===== src/rtl/ram_loader.sv =====
// Loads a length-prefixed little-endian byte stream into the word RAM, then reads
// the image back and compares its mod-2^32 sum with the trailing checksum.
module ram_loader #(
    parameter int ADDR_WIDTH = 14,
    parameter int MAX_WORDS  = 8192
) (
    input  logic                  Clock,
    input  logic                  Reset_n,
    input  logic                  Start,
    input  logic [7:0]            ByteIn,
    input  logic                  ByteValid,
    output logic                  ByteReady,
    output logic [ADDR_WIDTH-1:0] Address,
    output logic                  MemWrite,
    output logic [31:0]           WriteData,
    input  logic [31:0]           ReadData,
    output logic                  Busy,
    output logic                  Done,
    output logic                  Error,
    output logic [ADDR_WIDTH:0]   WordCount
);

    localparam int CNT_W = ADDR_WIDTH + 1;

    typedef enum logic [3:0] {
        S_IDLE, S_LEN0, S_LEN1, S_DATA, S_WRITE, S_CSUM, S_VERIFY, S_DONE, S_ERROR
    } state_t;

    state_t             state;
    logic [7:0]         lenLo;
    logic [CNT_W-1:0]   wordTotal;
    logic [23:0]        byteAcc;
    logic [1:0]         byteIdx;
    logic [31:0]        expectedSum;
    logic [31:0]        readSum;
    logic [CNT_W-1:0]   verifyCnt;

    logic               byteFire;
    logic [15:0]        lenFull;
    logic [31:0]        fullWord;
    logic [31:0]        sumNext;
    logic [CNT_W-1:0]   nextCnt;

    assign ByteReady = (state == S_LEN0) || (state == S_LEN1) ||
                       (state == S_DATA) || (state == S_CSUM);
    assign byteFire  = ByteValid && ByteReady;
    assign lenFull   = {ByteIn, lenLo};
    // Bytes shift in from the top, so after three bytes byteAcc holds {b2,b1,b0}.
    assign fullWord  = {ByteIn, byteAcc};
    assign sumNext   = readSum + ReadData;
    assign nextCnt   = verifyCnt + 1'b1;

    always_ff @(posedge Clock or negedge Reset_n) begin
        if (!Reset_n) begin
            state       <= S_IDLE;
            lenLo       <= '0;
            wordTotal   <= '0;
            byteAcc     <= '0;
            byteIdx     <= '0;
            expectedSum <= '0;
            readSum     <= '0;
            verifyCnt   <= '0;
            Address     <= '0;
            MemWrite    <= 1'b0;
            WriteData   <= '0;
            Busy        <= 1'b0;
            Done        <= 1'b0;
            Error       <= 1'b0;
            WordCount   <= '0;
        end else begin
            case (state)
                S_IDLE, S_DONE, S_ERROR: begin
                    if (Start) begin
                        state       <= S_LEN0;
                        Busy        <= 1'b1;
                        Done        <= 1'b0;
                        Error       <= 1'b0;
                        WordCount   <= '0;
                        readSum     <= '0;
                        expectedSum <= '0;
                        byteIdx     <= '0;
                    end
                end
                S_LEN0: begin
                    if (byteFire) begin
                        lenLo <= ByteIn;
                        state <= S_LEN1;
                    end
                end
                S_LEN1: begin
                    if (byteFire) begin
                        wordTotal <= CNT_W'(lenFull);
                        if (32'(lenFull) > MAX_WORDS) begin
                            state <= S_ERROR;
                            Busy  <= 1'b0;
                            Error <= 1'b1;
                        end else if (lenFull == 16'd0) begin
                            state <= S_CSUM;
                        end else begin
                            state <= S_DATA;
                        end
                    end
                end
                S_DATA: begin
                    if (byteFire) begin
                        byteAcc <= {ByteIn, byteAcc[23:8]};
                        byteIdx <= byteIdx + 1'b1;
                        if (byteIdx == 2'd3) begin
                            MemWrite  <= 1'b1;
                            Address   <= WordCount[ADDR_WIDTH-1:0];
                            WriteData <= fullWord;
                            WordCount <= WordCount + 1'b1;
                            state     <= S_WRITE;
                        end
                    end
                end
                S_WRITE: begin
                    MemWrite <= 1'b0;
                    state    <= (WordCount < wordTotal) ? S_DATA : S_CSUM;
                end
                S_CSUM: begin
                    if (byteFire) begin
                        byteAcc <= {ByteIn, byteAcc[23:8]};
                        byteIdx <= byteIdx + 1'b1;
                        if (byteIdx == 2'd3) begin
                            expectedSum <= fullWord;
                            if (wordTotal != '0) begin
                                state     <= S_VERIFY;
                                Address   <= '0;
                                verifyCnt <= '0;
                            end else if (fullWord == 32'd0) begin
                                state <= S_DONE;
                                Busy  <= 1'b0;
                                Done  <= 1'b1;
                            end else begin
                                state <= S_ERROR;
                                Busy  <= 1'b0;
                                Error <= 1'b1;
                            end
                        end
                    end
                end
                S_VERIFY: begin
                    // ReadData trails Address by one cycle, so the sum lags the address counter.
                    if (verifyCnt != '0) readSum <= sumNext;
                    if (nextCnt < wordTotal) Address <= nextCnt[ADDR_WIDTH-1:0];
                    verifyCnt <= nextCnt;
                    if (verifyCnt == wordTotal) begin
                        Busy <= 1'b0;
                        if (sumNext == expectedSum) begin
                            state <= S_DONE;
                            Done  <= 1'b1;
                        end else begin
                            state <= S_ERROR;
                            Error <= 1'b1;
                        end
                    end
                end
                default: state <= S_IDLE;
            endcase
        end
    end

endmodule

===== config.mk =====
export PLATFORM = ihp-sg13g2
export DESIGN_NAME = ram_loader
export DESIGN_NICKNAME = d
export VERILOG_FILES = /design/src/rtl/ram_loader.sv
export SDC_FILE = /design/constraint.sdc
export NUM_CORES = 1
export LEC_CHECK = 0
export ABC_AREA = 1
export BUFFER_PORTS_ARGS = -buffer_cell sg13g2_buf_4
export CORE_UTILIZATION = 49
export DETAILED_ROUTE_END_ITERATION = 8
export MAX_ROUTING_LAYER = Metal4
export PLACE_DENSITY = 0.69
export SETUP_SLACK_MARGIN = 0.05
export SYNTH_ARGS = -nofsm -noshare
export SYNTH_HDL_FRONTEND = slang
export SYNTH_SLANG_ARGS = --single-unit

===== constraint.sdc =====
create_clock -name Clock -period 3.65 [get_ports Clock]
set_input_delay 0.5475 -clock Clock [delete_from_list [all_inputs] [get_ports Clock]]
set_output_delay 0.5475 -clock Clock [all_outputs]
set_load 0.02 [all_outputs]

# Word level (Yosys, flattened, before mapping)
# Index checks and enable logic that the tools add are counted.
[word_totals]
regBits = 197
input_bits = 44
word_cells = 153
[op_classes]
addsub = 4
magnitude_cmp = 3
n_eq_ne = 29
n_mux = 67
n_reduce_logical = 35
[ops]
columns = ["operator", "n"]
rows = [
  ["$mux 32", 4],
  ["$pmux 32 s2", 2],
  ["$mux 15", 6],
  ["$mux 14", 6],
  ["$pmux 15 s2", 2],
  ["$mux 4", 12],
  ["$pmux 14 s3", 1],
  ["$add 32x32->32", 1],
  ["$eq 32x32->1", 1],
  ["$logic_not 32->1", 1],
  ["$add 15x1->15 const B", 2],
  ["$lt 15x15->1", 2],
  ["$reduce_bool 15->1", 2],
  ["$pmux 4 s7", 1],
  ["$mux 1", 24],
  ["$ne 2x2->1 const B", 12],
  ["$reduce_and 8->1", 3],
  ["$eq 4x3->1 const B", 4],
  ["$gt 16x14->1 const B", 1],
  ["$logic_not 16->1", 1],
  ["$eq 15x15->1", 1],
  ["$ne 2x1->1 const B", 6],
  ["$reduce_and 3->1", 4],
  ["$reduce_and 4->1", 3],
  ["other kinds (22)", 36],
]

# Depth between registers and ports, before layout
# Gate-level depths: netlist of the first run.
[depth]
ltp_word = 7
depth_mapped = 42
depth_no_buf = 42

# Worst setup path after synthesis of the first run
# OpenSTA, ideal clock, no wires.
[synth_timing]
path_kind = "input to register"
from = "input ReadData[0]"
to = "register state[2]"
setup_time_ps = 118
arrival_ps = 2796
setup_slack_ps = 736
cell_stages = 38
n_path_buf = 0
path_cell_list = "nand2_2 -> o21ai_1 -> nand2_2 -> nand2_2 -> nand2_2 -> nand2_2 -> nand2_2 -> nand2_2 -> nand3_1 -> nand2_2 -> nand3_1 -> nand2_1 -> nand2_2 -> nand2_2 -> nand2_2 -> nand2_1 -> nand2_2 -> nand2_2 -> [... 2 more ...] -> nand2_2 -> nand2_2 -> nand2_1 -> nand2_1 -> xnor2_1 -> xnor2_1 -> nand2_1 -> nor2_1 -> nand2_1 -> nor2_1 -> nand3_1 -> nor2_1 -> nand3_1 -> nor2b_2 -> nand3_1 -> nand3_1 -> nor2b_1 -> nor2b_2"
[synth_between]
elab_chain_cells = 5
[synth_rtl]
columns = ["item", "line", "source"]
rows = [
  ["from (decl)", "16", "input logic [31:0] ReadData,"],
  ["$add 32x32->32", "50", "assign sumNext = readSum + ReadData;"],
  ["$eq 32x32->1", "150", "if (sumNext == expectedSum) begin"],
  ["$mux 4", "150", ""],
  ["$mux 4", "148", "if (verifyCnt == wordTotal) begin"],
  ["$pmux 4 s7", "71", "case (state)"],
  ["to (signal assigned)", "119", "state <= (WordCount < wordTotal) ? S_DATA : S_CSUM;"],
  ["to (decl)", "29", "state_t state;"],
]
# No other way between the ends. The select of a mux whose other input is x is not followed.
# A chain may end at the register's enable or synchronous reset.

# Worst setup path after layout of the first run
[layout_timing]
from = "register verifyCnt[1]"
to = "register Address[10]"
[layout_between]
elab_chain_cells = 4
[layout_rtl]
columns = ["item", "line", "source"]
rows = [
  ["from (decl)", "36", "logic [CNT_W-1:0] verifyCnt;"],
  ["from (signal assigned)", "147", "verifyCnt <= nextCnt;"],
  ["$add 15x1->15 (*)", "51", "assign nextCnt = verifyCnt + 1'b1;"],
  ["$lt 15x15->1", "146", "if (nextCnt < wordTotal) Address <= nextCnt[ADDR_WIDTH-1:0];"],
  ["$ne 2x2->1 (no line)", "--", ""],
  ["$reduce_and 7->1 (no line)", "--", ""],
  ["to (signal assigned)", "110", "Address <= WordCount[ADDR_WIDTH-1:0];"],
  ["to (signal assigned)", "146", ""],
  ["to (decl)", "13", "output logic [ADDR_WIDTH-1:0] Address,"],
]
# Every way passes the cells marked *; elsewhere a longest branch is shown, timed or not. The select of a mux whose other input is x is not followed.

==> results list, run 1 <==
- Measured along the y axis, the die boundary spans 236 µm.
- Placement Rows: 52
* TritonCTS clock tree: built
- For hold timing, the worst endpoint is byteAcc[20].
- After global routing the overflow that remains totals 0.
- Number of sinks on the clock net: 197
- The core region is 39,300 µm².
* Outcome: finished, violations left
- IR analysis of the VDD net gives a maximum drop of just under 9 mV.
- The via count of the first global-routing pass was approximately 10,000.
- Warning count from the yosys run: 1
- Summed over its instances, the top area cell type makes up approximately half of the synthesized netlist area.
- Layout cell share with drive strength beyond 1: 12.9%
- The worst register-to-register path has a setup slack of 480 ps.
* Pwr per Cell Area: slightly below 400 nW/µm²
- In this run the critical register-to-register path is launched from verifyCnt[1].
* Largest net degree at the start of global routing: 17
* Count of buffers inserted at the top-level ports: roughly 110
- Syn avg cell area: about 14 µm²
- After the last flow step, the layout net total stands at between 1,500 and 2,000.
- Gates resized during post-CTS repair numbered 0.
* Util after Layout: about three fifths
- Final weighted congestion of routability-driven global placement: 0.605
* Register area share after synthesis: 48.9%
- Count of hold buffers inserted by post-cts repair: 0
* Origin of the worst min-delay path: byteAcc[20]
- For the worst setup path, the data required time is 3890 ps.
- In the final timing run, aggregate negative setup slack is 0 ps.
- Capture point of the worst reg-to-reg path: Address[10]
- Setup repair after global routing left no endpoint under its margin.
- Clock-pin slew was measured on the worst setup and hold paths at 30 ps.
- Postcts setup bufs: 0
- Buffers inserted during clock tree synthesis total between 40 and 50.
- The max-fanout violation count came to 1.
- Initial antenna violation count: 0
- 0 antenna diodes ended up in the layout.
* Violated checks: max-fanout violations
* Area growth from synthesis to final layout: 17.2%
- After detailed routing, the total wire length is 40,200 µm.
- Worst hold slack across all endpoints: 287 ps
- In the post-synthesis netlist, the biggest area contributors are sg13g2_dfrbpq_1 49%, sg13g2_nand2_1 11%, sg13g2_o21ai_1 7.3%.
* Initial core utilization: between 50 and 60%
* Logic depth of the worst register-to-register path: 27
- First-pass GRT wire length: between 60,000 and 70,000 µm
* Maximum frequency from static timing analysis: 316 MHz
* Cell Count, Final, Fillers Out: ~1,600
- Synthesis-stage register bit count: a little under 200
- The clock tree synthesis step divided the H-tree into 5 levels.
* Number of DRC violations after detailed-routing iteration 0: 453
- The flow inserted 0 tap cells.
- After layout, the minimum clock period comes to 3170 ps.
- For the pin with the worst max-slew slack, the measured transition is 557 ps.
- The worst setup path is launched from a flip-flop.
* Number of standard cells after synthesis: 1,414
- Along the worst hold path, the cell count comes to 2.
- Die Width: 236 µm
- Once detail routing completed, the nets flagged for antenna violations numbered 0.
- Routed wirelength normalized by instance count: between 20 and 25 µm
- Post-detail-place hpwl: 31,800 µm
* Kind of path behind the tightest hold check: flip-flop to flip-flop
* Most repeated cell in the gate-level netlist after synthesis: sg13g2_nand2_1
- Number of slew-limit violations in the final report: 0
- Main flop type after synthesis: sg13g2_dfrbpq_1
- Synthesized area: 19,800 µm²
- # setup viols final: 0
- Number of hold violations in the final report: 0
- Skew final: 6.44 ps
* IO Count: 110
- Number of search-and-repair iterations in the first detailed-routing pass: 6
- Crit path DAT: 3410 ps
* Vias per std cell: around 6
- Area of the die: 55,600 µm²
- The analysis attributes to cell leakage a power of between 1000 and 1500 nW.
- Crit end category: flip-flop
* Cell count after placement: 1,563
- Commonest cells in the netlist: 287 x sg13g2_nand2_1, 197 x sg13g2_dfrbpq_1, 194 x sg13g2_inv_1, 160 x sg13g2_o21ai_1, 143 x sg13g2_nor2_1
- Global routing consumed, over all layers together, about an eighth of the routing resources.
- Post-synth cell types: 29
* Total vias in the final route: 9,680
* Cell taking the most area after synthesis: sg13g2_dfrbpq_1
- No sink is reached through more buffers than the 3 on the longest clock path.
- After synthesis, the largest family of logic cells by area is simple AND/OR/NAND/NOR gates.
- Fraction of the mapped netlist area in simple logic gates: 25.8%
- The synthesized netlist devotes 13.1% of its cell area to compound gates.
- Max cap viols: 0
* Filler cells: 2,120
- Root buf cell: sg13g2_buf_8
- Critical path fanouts, max: 8
- Net Count, Synth: between 1,000 and 1,500
- WS Path Type: flip-flop to flip-flop
* Detailed-route DRC error count: 0
- Xor-xnor portion of the synthesized cell area: 4.85%
- Final clock period utilization by the worst path: 86.8%
* Mux contribution to synthesized area: less than 1%
- The clock reaches the later pin of the worst-skew pair after 380 ps.
- Headroom to the max-slew limit: 77.8%
## state kept, by name (all words and copies together) (netlist names)
signal,flops
byteIdx,2
lenLo,8
Error,1
wordTotal,15
readSum,32
Busy,1
Address,14
expectedSum,32
WriteData,32
state,4
verifyCnt,15
byteAcc,24
WordCount,15
Done,1
MemWrite,1
## area by class of cell
type	instances	area, µm²	share of cell area, %
sequential	197	9650	41.7
multi-input combinational	975	8690	37.5
timing repair buffer	197	2230	9.62
clock buffer	49	1500	6.50
inverter	194	1060	4.56
clock inverter	5	27.2	0.118
## cells in the final DEF, fill, tap and decap left out, drive strengths merged, types with 4 or more instances in the layout
cell / Yosys / layout
xnor2: 42 / 42
nand3b: 4 / 4
nand2b: 28 / 28
nand4: 19 / 19
nor4: 10 / 10
nand2: 329 / 329
nand3: 65 / 65
xor2: 24 / 24
buf: 48 / 246
a21oi: 87 / 87
o21ai: 160 / 160
inv: 194 / 199
nor3: 15 / 15
dfrbpq: 197 / 197
nor2: 144 / 144
a22oi: 28 / 28
nor2b: 9 / 9
## report_power, final
group	switching, mW	internal (mW)	total, mW
clock	0.658	1.31	1.96
sequential	0.353	3.92	4.27
combinational	1.67	1.08	2.75
total	2.68	6.30	8.98
## worst max-delay path, stage by stage (launching register included)
cell and delay [ps]:
sg13g2_dfrbpq_1 230, sg13g2_nand2_1 140, sg13g2_nor2_1 120, sg13g2_inv_1 50, sg13g2_nor2_1 100, sg13g2_inv_1 50
sg13g2_nor2_1 100, sg13g2_inv_1 50, sg13g2_nor2_1 90, sg13g2_inv_1 50, sg13g2_nor2_1 90, sg13g2_inv_1 50
sg13g2_nor2_1 100, sg13g2_inv_1 50, sg13g2_nor2_1 90, sg13g2_inv_1 50, sg13g2_nor2_1 90, sg13g2_inv_1 60
sg13g2_nor2_1 90, sg13g2_inv_1 60, sg13g2_nor3_1 160, sg13g2_nand2_1 100, sg13g2_xor2_1 170, sg13g2_o21ai_1 90
sg13g2_o21ai_1 140, sg13g2_nand3_1 310, sg13g2_buf_1 210, sg13g2_o21ai_1 120
## per-layer routing
layer	global-route usage, %	wire (µm)
Metal5	-	0
Metal4	0	726
Metal3	16.2	18600
Metal2	23.0	20900
## how the worst max path moves through the flow
| stage | startpoint | depth (start not counted) | endpoint |
|---|---|---|---|
| detailed placement | ReadData[0] | 39 | state[1] |
| floorplan | ReadData[0] | 38 | state[2] |
| global placement | ReadData[0] | 34 | state[2] |
| CTS | verifyCnt[0] | 27 | Address[10] |
| finish | verifyCnt[1] | 27 | Address[10] |
| global route | readSum[0] | 36 | state[1] |
## through the flow
stage	worst slack (ps)	area (µm²)	total power [mW]
final	481	23100	8.98
after floorplan	736	19800	6.05
after global placement	296	21600	6.96
after detailed placement	214	21600	7.02
after CTS	485	23100	9.00
after global routing	123	23100	9.46
## kinds of logic (layout without fill, tap and decap cells)
| kind of cell | count (synthesis) | count (layout) |
|---|---|---|
| simple gates | 628 | 628 |
| compound gates | 279 | 279 |
| buf+inv | 242 | 445 |
| flops | 197 | 197 |
| xor+xnor | 66 | 66 |
| mux | 2 | 2 |
(Power assumes the default switching activity.)
==> inputs of run 2 (changes only) <==
==> constraint.sdc (replaced) <==
create_clock -name Clock -period 3.65 [get_ports Clock]
set_input_delay 0 -clock Clock [delete_from_list [all_inputs] [get_ports Clock]]
set_output_delay 0 -clock Clock [all_outputs]
set_load 0.02 [all_outputs]
==> run 2 against run 1 <==
Compared with the run above: the flow still finishes with violations (max-fanout violations); global-route usage fell by 0.062 points; via count rose by 0.69%; sequential power barely moved; worst setup slack improved by 74 ps; power rose by 0.10%; first-iteration DRC count rose by 12%; clock power barely moved; clock skew rose by 3.6 ps; critical path depth did not move; final area rose by 0.89%; sequential share of layout area fell by 0.37 points; critical path type unchanged.
==> results list, run 2 (synthesized netlist as in run 1, its figures left out) <==
- Critical path fanouts, max: 8
- Floorplan die height: about 240 µm
* Largest net degree at the start of global routing: 17
- Setup repair after global routing left no endpoint under its margin.
- Worst Max-Slew Pin Slew: 602 ps
- Critical Path Source Type: flip-flop
* Max cap viols: 0
- Pins over their fanout limit: 1
- For this design the top-level I/O count stands at 110.
- In this run the power density over the cells is approximately 380 nW/µm².
* Headroom to the max-slew limit: 76.0%
- After clock tree synthesis, the clock-pin slew on the worst setup and hold paths is 30 ps.
- Remaining number of nets flagged by the antenna check after routing: 0
* Final weighted congestion of routability-driven global placement: between 0.6 and 0.7
* Total number of H-tree levels: 5
- Crit end category: flip-flop
- Across the placement rows, the number of tap cells is 0.
- For the final routed database, the setup TNS stands at 0 ps.
* Placement Rows: 52
* Number of DRC violations after detailed-routing iteration 0: approximately 510
- Number of search-and-repair iterations in the first detailed-routing pass: 5
- Leakage power: 1140 nW
* Cts bufs inserted: 49
* Core box area: slightly below 40,000 µm²
- The via count of the first global-routing pass came to 9,879.
- Layout cell share with drive strength beyond 1: about an eighth
- Maximum frequency from static timing analysis: 323 MHz
* Skew final: slightly above 10 ps
* Worst supply voltage drop on vdd: 6.51 mV
* First-pass GRT wire length: about 63,000 µm
- The clock drives 197 sinks.
- The number of antenna violations at the first check in global routing was 0.
* Violated checks: max-fanout violations
- Die Width: 236 µm
- Number of slew-limit violations in the final report: 0
- Final clock period utilization by the worst path: 84.8%
- # setup viols final: 0
- For the worst setup path, the data arrival time is 3340 ps.
- Area of the die: around 56,000 µm²
- On the worst path, the slowest cell contributes a delay of about 300 ps.
* WS Path Type: flip-flop to flip-flop
* Total vias in the final route: about 9,700
* Final antenna diode count: 0
- Leading registers by flop count: WriteData: 32 flops, expectedSum: 32 flops, readSum: 32 flops
- Util after Layout: approximately three fifths
* Vias per std cell: around 6
* Initial core utilization: roughly half
* Post-detail-place hpwl: 31,300 µm
* Slowest cell on the critical path: sg13g2_nand3_1
- Kind of path behind the tightest hold check: input pin to flip-flop
- Minimum clock period after layout: 3100 ps
* Outcome: finished, violations left
- Root buf cell: sg13g2_buf_8
- Detailed-route DRC error count: 0
* Overflow left after global routing: 0
- Source-to-sink clock delay at the later pin of the worst-skew pair: 380 ps
- Data on the critical path is required at its endpoint by 3890 ps.
- Area growth from synthesis to final layout: 18.2%
- Overall global routing resource usage: 13.3%
- Most used cells in the layout excluding fill and tap cells: 287 x sg13g2_nand2_1, 199 x sg13g2_inv_1, 197 x sg13g2_dfrbpq_1, 160 x sg13g2_o21ai_1, 143 x sg13g2_nor2_1
- After detailed routing, the average wire length per cell comes to around 25 µm.
- Number of buffers between clock root and the deepest sink: 3
- Number of hold violations in the final report: 0
- At the end of the flow, the number of nets in the layout was 1,672.
* Count of buffers inserted at the top-level ports: around 110
* Total Wirelength: 40,200 µm
* Commonest non-fill, non-tap cell in the layout: sg13g2_nand2_1
- TritonCTS clock tree: built
==> run 2: what timing repair did <==
item                                   in CTS  in global routing
gates resized for setup                     0                  0
setup buffers                               0                  0
endpoints found under the hold margin      38                  0
setup endpoints to repair                   0                  0
hold buffers                               12                  0
==> run 2: where the power goes <==
group	switching, mW	internal, mW
clock	0.665	1.31
combinational	1.66	1.08
sequential	0.360	3.92
total	2.69	6.30
==> run 2: worst max-delay path, delay by kind of cell, from the launching register on <==
family	cells	cell delay (ps)
flip-flops	1	240
buffers and inverters	10	670
AO/OA/AOI/OAI	2	220
XOR/XNOR	1	150
AND/OR/NAND/NOR	14	1690
==> run 2: cell type report <==
cell class	instances	area, µm²
sequential	197	9650
multi-input combinational	975	8690
inverter	194	1060
clock inverter	5	27.2
fill	2132	16000
timing repair buffer	211	2430
clock buffer	49	1500
==> run 2: metal layers <==
layer	track usage (%)	up-vias	wire, µm
Metal5	-	-	0
Metal4	0.172	0	1100
Metal3	15.9	200	18300
Metal2	23.0	4392	20700
Metal1	-	5155	-
==> run 2: worst paths after layout <==
kind	to	start	depth (start not counted)	slack [ps]
max	Address[11]	verifyCnt[0]	27	550
min	wordTotal[13]	ByteIn[5]	3	20
max reg2reg	Address[11]	verifyCnt[0]	27	550
min reg2reg	byteAcc[7]	byteAcc[7]	2	290
max in group asynchronous	WriteData[7]	Reset_n	7	2180
min in group asynchronous	Address[10]	Reset_n	2	190
==> run 2: per-stage QoR <==
step | instance area, µm² | instances | power [mW] | setup WS (ps) | hold slack [ps]
detailed placement | 21600 | 1565 | 7.02 | 615 | 199
CTS | 23400 | 1631 | 9.01 | 598 | 13.4
global placement | 21600 | 1565 | 6.97 | 706 | 196
global route | 23400 | 1631 | 9.47 | 170 | 29.1
floorplan | 19800 | 1414 | 6.05 | 1070 | 97.0
finish | 23400 | 1631 | 8.99 | 554 | 16.2
==> inputs of run 3 (changes only) <==
--- a/config.mk
+++ b/config.mk
@@ -10,7 +10,7 @@
 export CORE_UTILIZATION = 49
 export DETAILED_ROUTE_END_ITERATION = 8
 export MAX_ROUTING_LAYER = Metal4
-export PLACE_DENSITY = 0.69
+export PLACE_DENSITY = 0.72
 export SETUP_SLACK_MARGIN = 0.05
 export SYNTH_ARGS = -nofsm -noshare
 export SYNTH_HDL_FRONTEND = slang
==> constraint.sdc (replaced) <==
create_clock -name Clock -period 2.8 [get_ports Clock]
set_input_delay 0 -clock Clock [delete_from_list [all_inputs] [get_ports Clock]]
set_output_delay 0 -clock Clock [all_outputs]
set_load 0.02 [all_outputs]
==> run 3 against run 2 <==
Compared with the run above: the run ends with max-fanout violations, negative setup slack unresolved; wire length increased by 6.1%; critical path depth increased by 11; combinational power increased by 46%; sequential power increased by 30%; count of clock-buffer cells in the layout unchanged; register-to-register slack got worse by 760 ps; clock skew decreased by 1.5 ps; final area increased by 3.3%; non-clock buffer count increased by 82; largest power group unchanged.
==> results list, run 3 (synthesized netlist as in run 1, its figures left out) <==
* Cell count after placement: 1,614
- For this run, the number of standard cells in the final layout without fillers is 1,713.
* Worst supply voltage drop on vdd: about 5.7 mV
- Power spread over the standard cell area amounts to 502 nW/µm².
* Number of slew-limit violations in the final report: 0
- Total vias in the final route: between 10,000 and 15,000
* Maximum single-stage delay on the critical path: between 150 and 200 ps
- Final clock period utilization by the worst path: 107%
- Register-to-register path setup slack: -200 ps
- Filler cells: between 2,000 and 2,500
- Number of hold violations in the final report: 0
- Leaving out fill and tap cells, the most frequent cells in the layout are 259 x sg13g2_nand2_1, 199 x sg13g2_inv_1, 195 x sg13g2_dfrbpq_1, 167 x sg13g2_buf_1, 160 x sg13g2_o21ai_1.
- During tapcell insertion the tool placed 0 well taps.
- Placement Rows: 52
* Post-detail-place hpwl: roughly 32,000 µm
- Cts bufs inserted: 49
* Data required time at the worst endpoint: 3050 ps
- The critical path in this run is classified as flip-flop to flip-flop.
* Start point of the critical path: readSum[0]
* Max cap viols: 0
- Outcome: finished, violations left
- Core box area: 39,300 µm²
- Clock tree synthesis found a total of 197 sinks.
- The final reports fail on max-fanout violations, negative setup slack.
- Sum of negative setup slack: -1040 ps
- Via count of the first global-routing pass: around 10,000
- Nets: 1,754
* Total Wirelength: 42,600 µm
- Storage cell area: 9650 µm²
- Detailed-route DRC error count: 0
- Total number of H-tree levels: 5
- The most critical setup path has its endpoint at state[3].
- In the final layout, the registers with the most flip-flops are WriteData: 32 flops, expectedSum: 32 flops, readSum: 32 flops.
- Clock-pin slew was measured on the worst setup and hold paths at 30 ps.
- For the worst flop-to-flop path, the logic depth is 38.
- Final weighted congestion of routability-driven global placement: 0.606
- For this configuration, the core starts out at a cell density of approximately 50%.
- Power, Total: 12.1 mW
- Measured against its own limit, the worst slew margin works out to 80.4%.
* Routed wirelength normalized by instance count: 24.9 µm
- The floorplan step set the die height to 236 µm.
- Leakage power: between 1000 and 1500 nW
- Setup repair after global routing missed its margin: true
* Slowest cell on the critical path: sg13g2_dfrbpq_2
- On the final layout, the worst hold slack is 1.39 ps.
* Kind of path behind the tightest hold check: input pin to flip-flop
- The most numerous cell type found on the critical path is sg13g2_nand2_2.
* Layout cell share with drive strength beyond 1: 15.2%
- Derived from the worst setup path, the maximum achievable clock frequency is 333 MHz.
- Source of the worst register-to-register timing path: readSum[0]
- With fillers left out, the area of the finished cells amounts to 24,100 µm².
* Worst Max-Slew Pin Slew: 492 ps
- For the worst-skew pair, the clock arrives at the later sink with an insertion delay of 380 ps.
* Final antenna diode count: 0
* Post-layout worst setup margin: -205 ps
- Setup violations remaining at the end of the flow were counted as 6.
- Vias per std cell: ~6
* Minimum setup slack after placement: -150 ps
- Skew final: 8.54 ps
* Initial antenna violation count: 0
* Area of placed instances: 22,000 µm²
- Area of the die: about 56,000 µm²
- Overall global routing resource usage: around 14%
- The pre-antenna-repair detailed-routing pass consisted of 4 iterations.
- Overflow left after global routing: 0
- TritonCTS built the clock tree.
* First-pass GRT wire length: 67,100 µm
- Root buf cell: sg13g2_buf_8
- The longest clock path from root to sink contains 3 buffers.
- Count of buffers inserted at the top-level ports: about 110
- Entering global routing, the biggest net connects 17 pins.
- The detail route stage leaves a number of antenna-violating nets equal to 0.
- The smallest clock period supported by the final layout is computed as 3000 ps.
* Critical Path Source Type: flip-flop
- Relative to the synthesized area, the layout overhead comes to 22.2%.
- IO Count: 110
- Commonest non-fill, non-tap cell in the layout: sg13g2_nand2_1
- The multi-input combinational cells in the finished layout cover a total of 8860 µm².
- STA classifies the critical path endpoint as a flip-flop.
- Critical path fanouts, max: 3
- In this run the critical register-to-register path is captured at state[3].
- For this block, the initial DRC count from the detailed router was 562.
* Pins over their fanout limit: 1
* Crit path DAT: between 3000 and 4000 ps
- Cells fill 61.3% of the core in the end.
* Die Width: 236 µm
## run 3: cell types whose count changed in the layout (fill, tap and decap cells not counted), sizes merged
cell | before | now
buf | 248 | 331
dlygate4sd3 | 12 | 11
## run 3: timing repair
item                                    in CTS  in global routing
pin swaps                                   12                 26
hold buffers                                11                  0
hold endpoints to repair                    35                  0
resized for setup                           21                 30
endpoints found under the setup margin       6                 24
setup buffers                               40                 12
## run 3: how the worst min path moves through the flow
| stage | start | endpoint | slack [ps] | cells after the start |
|---|---|---|---|---|
| final | ByteIn[4] | WriteData[28] | 1 | 3 |
| after detailed placement | Reset_n | Address[6] | 240 | 1 |
| after global routing | ByteIn[4] | WriteData[28] | 5 | 3 |
| after floorplan | Reset_n | Address[0] | 100 | 0 |
| after global placement | Reset_n | Address[6] | 240 | 1 |
| after CTS | ByteIn[4] | WriteData[28] | 4 | 3 |
## run 3: layer usage
metal	part of all wire [%]	wire [µm]	vias up	global-route usage, %
Metal1	-	-	5298	-
Metal2	52	22300	4673	25.3
Metal3	44	18600	286	16.0
Metal4	4.1	1740	0	0.298
Metal5	0	0	-	-
## run 3: final cells by class
| class | count | share of cell area, % |
|---|---|---|
| flip-flops and latches | 197 | 40.0 |
| inverters | 194 | 4.38 |
| clock inverters | 5 | 0.113 |
| multi-input cells | 975 | 36.7 |
| repair buffers | 293 | 12.6 |
| clock buffers | 49 | 6.23 |
## run 3: power breakdown
part / switching (mW) / internal (mW)
Sequential: 0.447 / 5.11
Combinational: 2.39 / 1.61
Clock: 0.865 / 1.70
## run 3: worst max-delay path, delay by kind of cell, from the launching register on
| kind | cells | cell delay, ps |
|---|---|---|
| AND/OR/NAND/NOR | 33 | 2090 |
| AO/OA/AOI/OAI | 2 | 220 |
| XOR/XNOR | 2 | 270 |
| flip-flops | 1 | 190 |
| buffers and inverters | 1 | 100 |
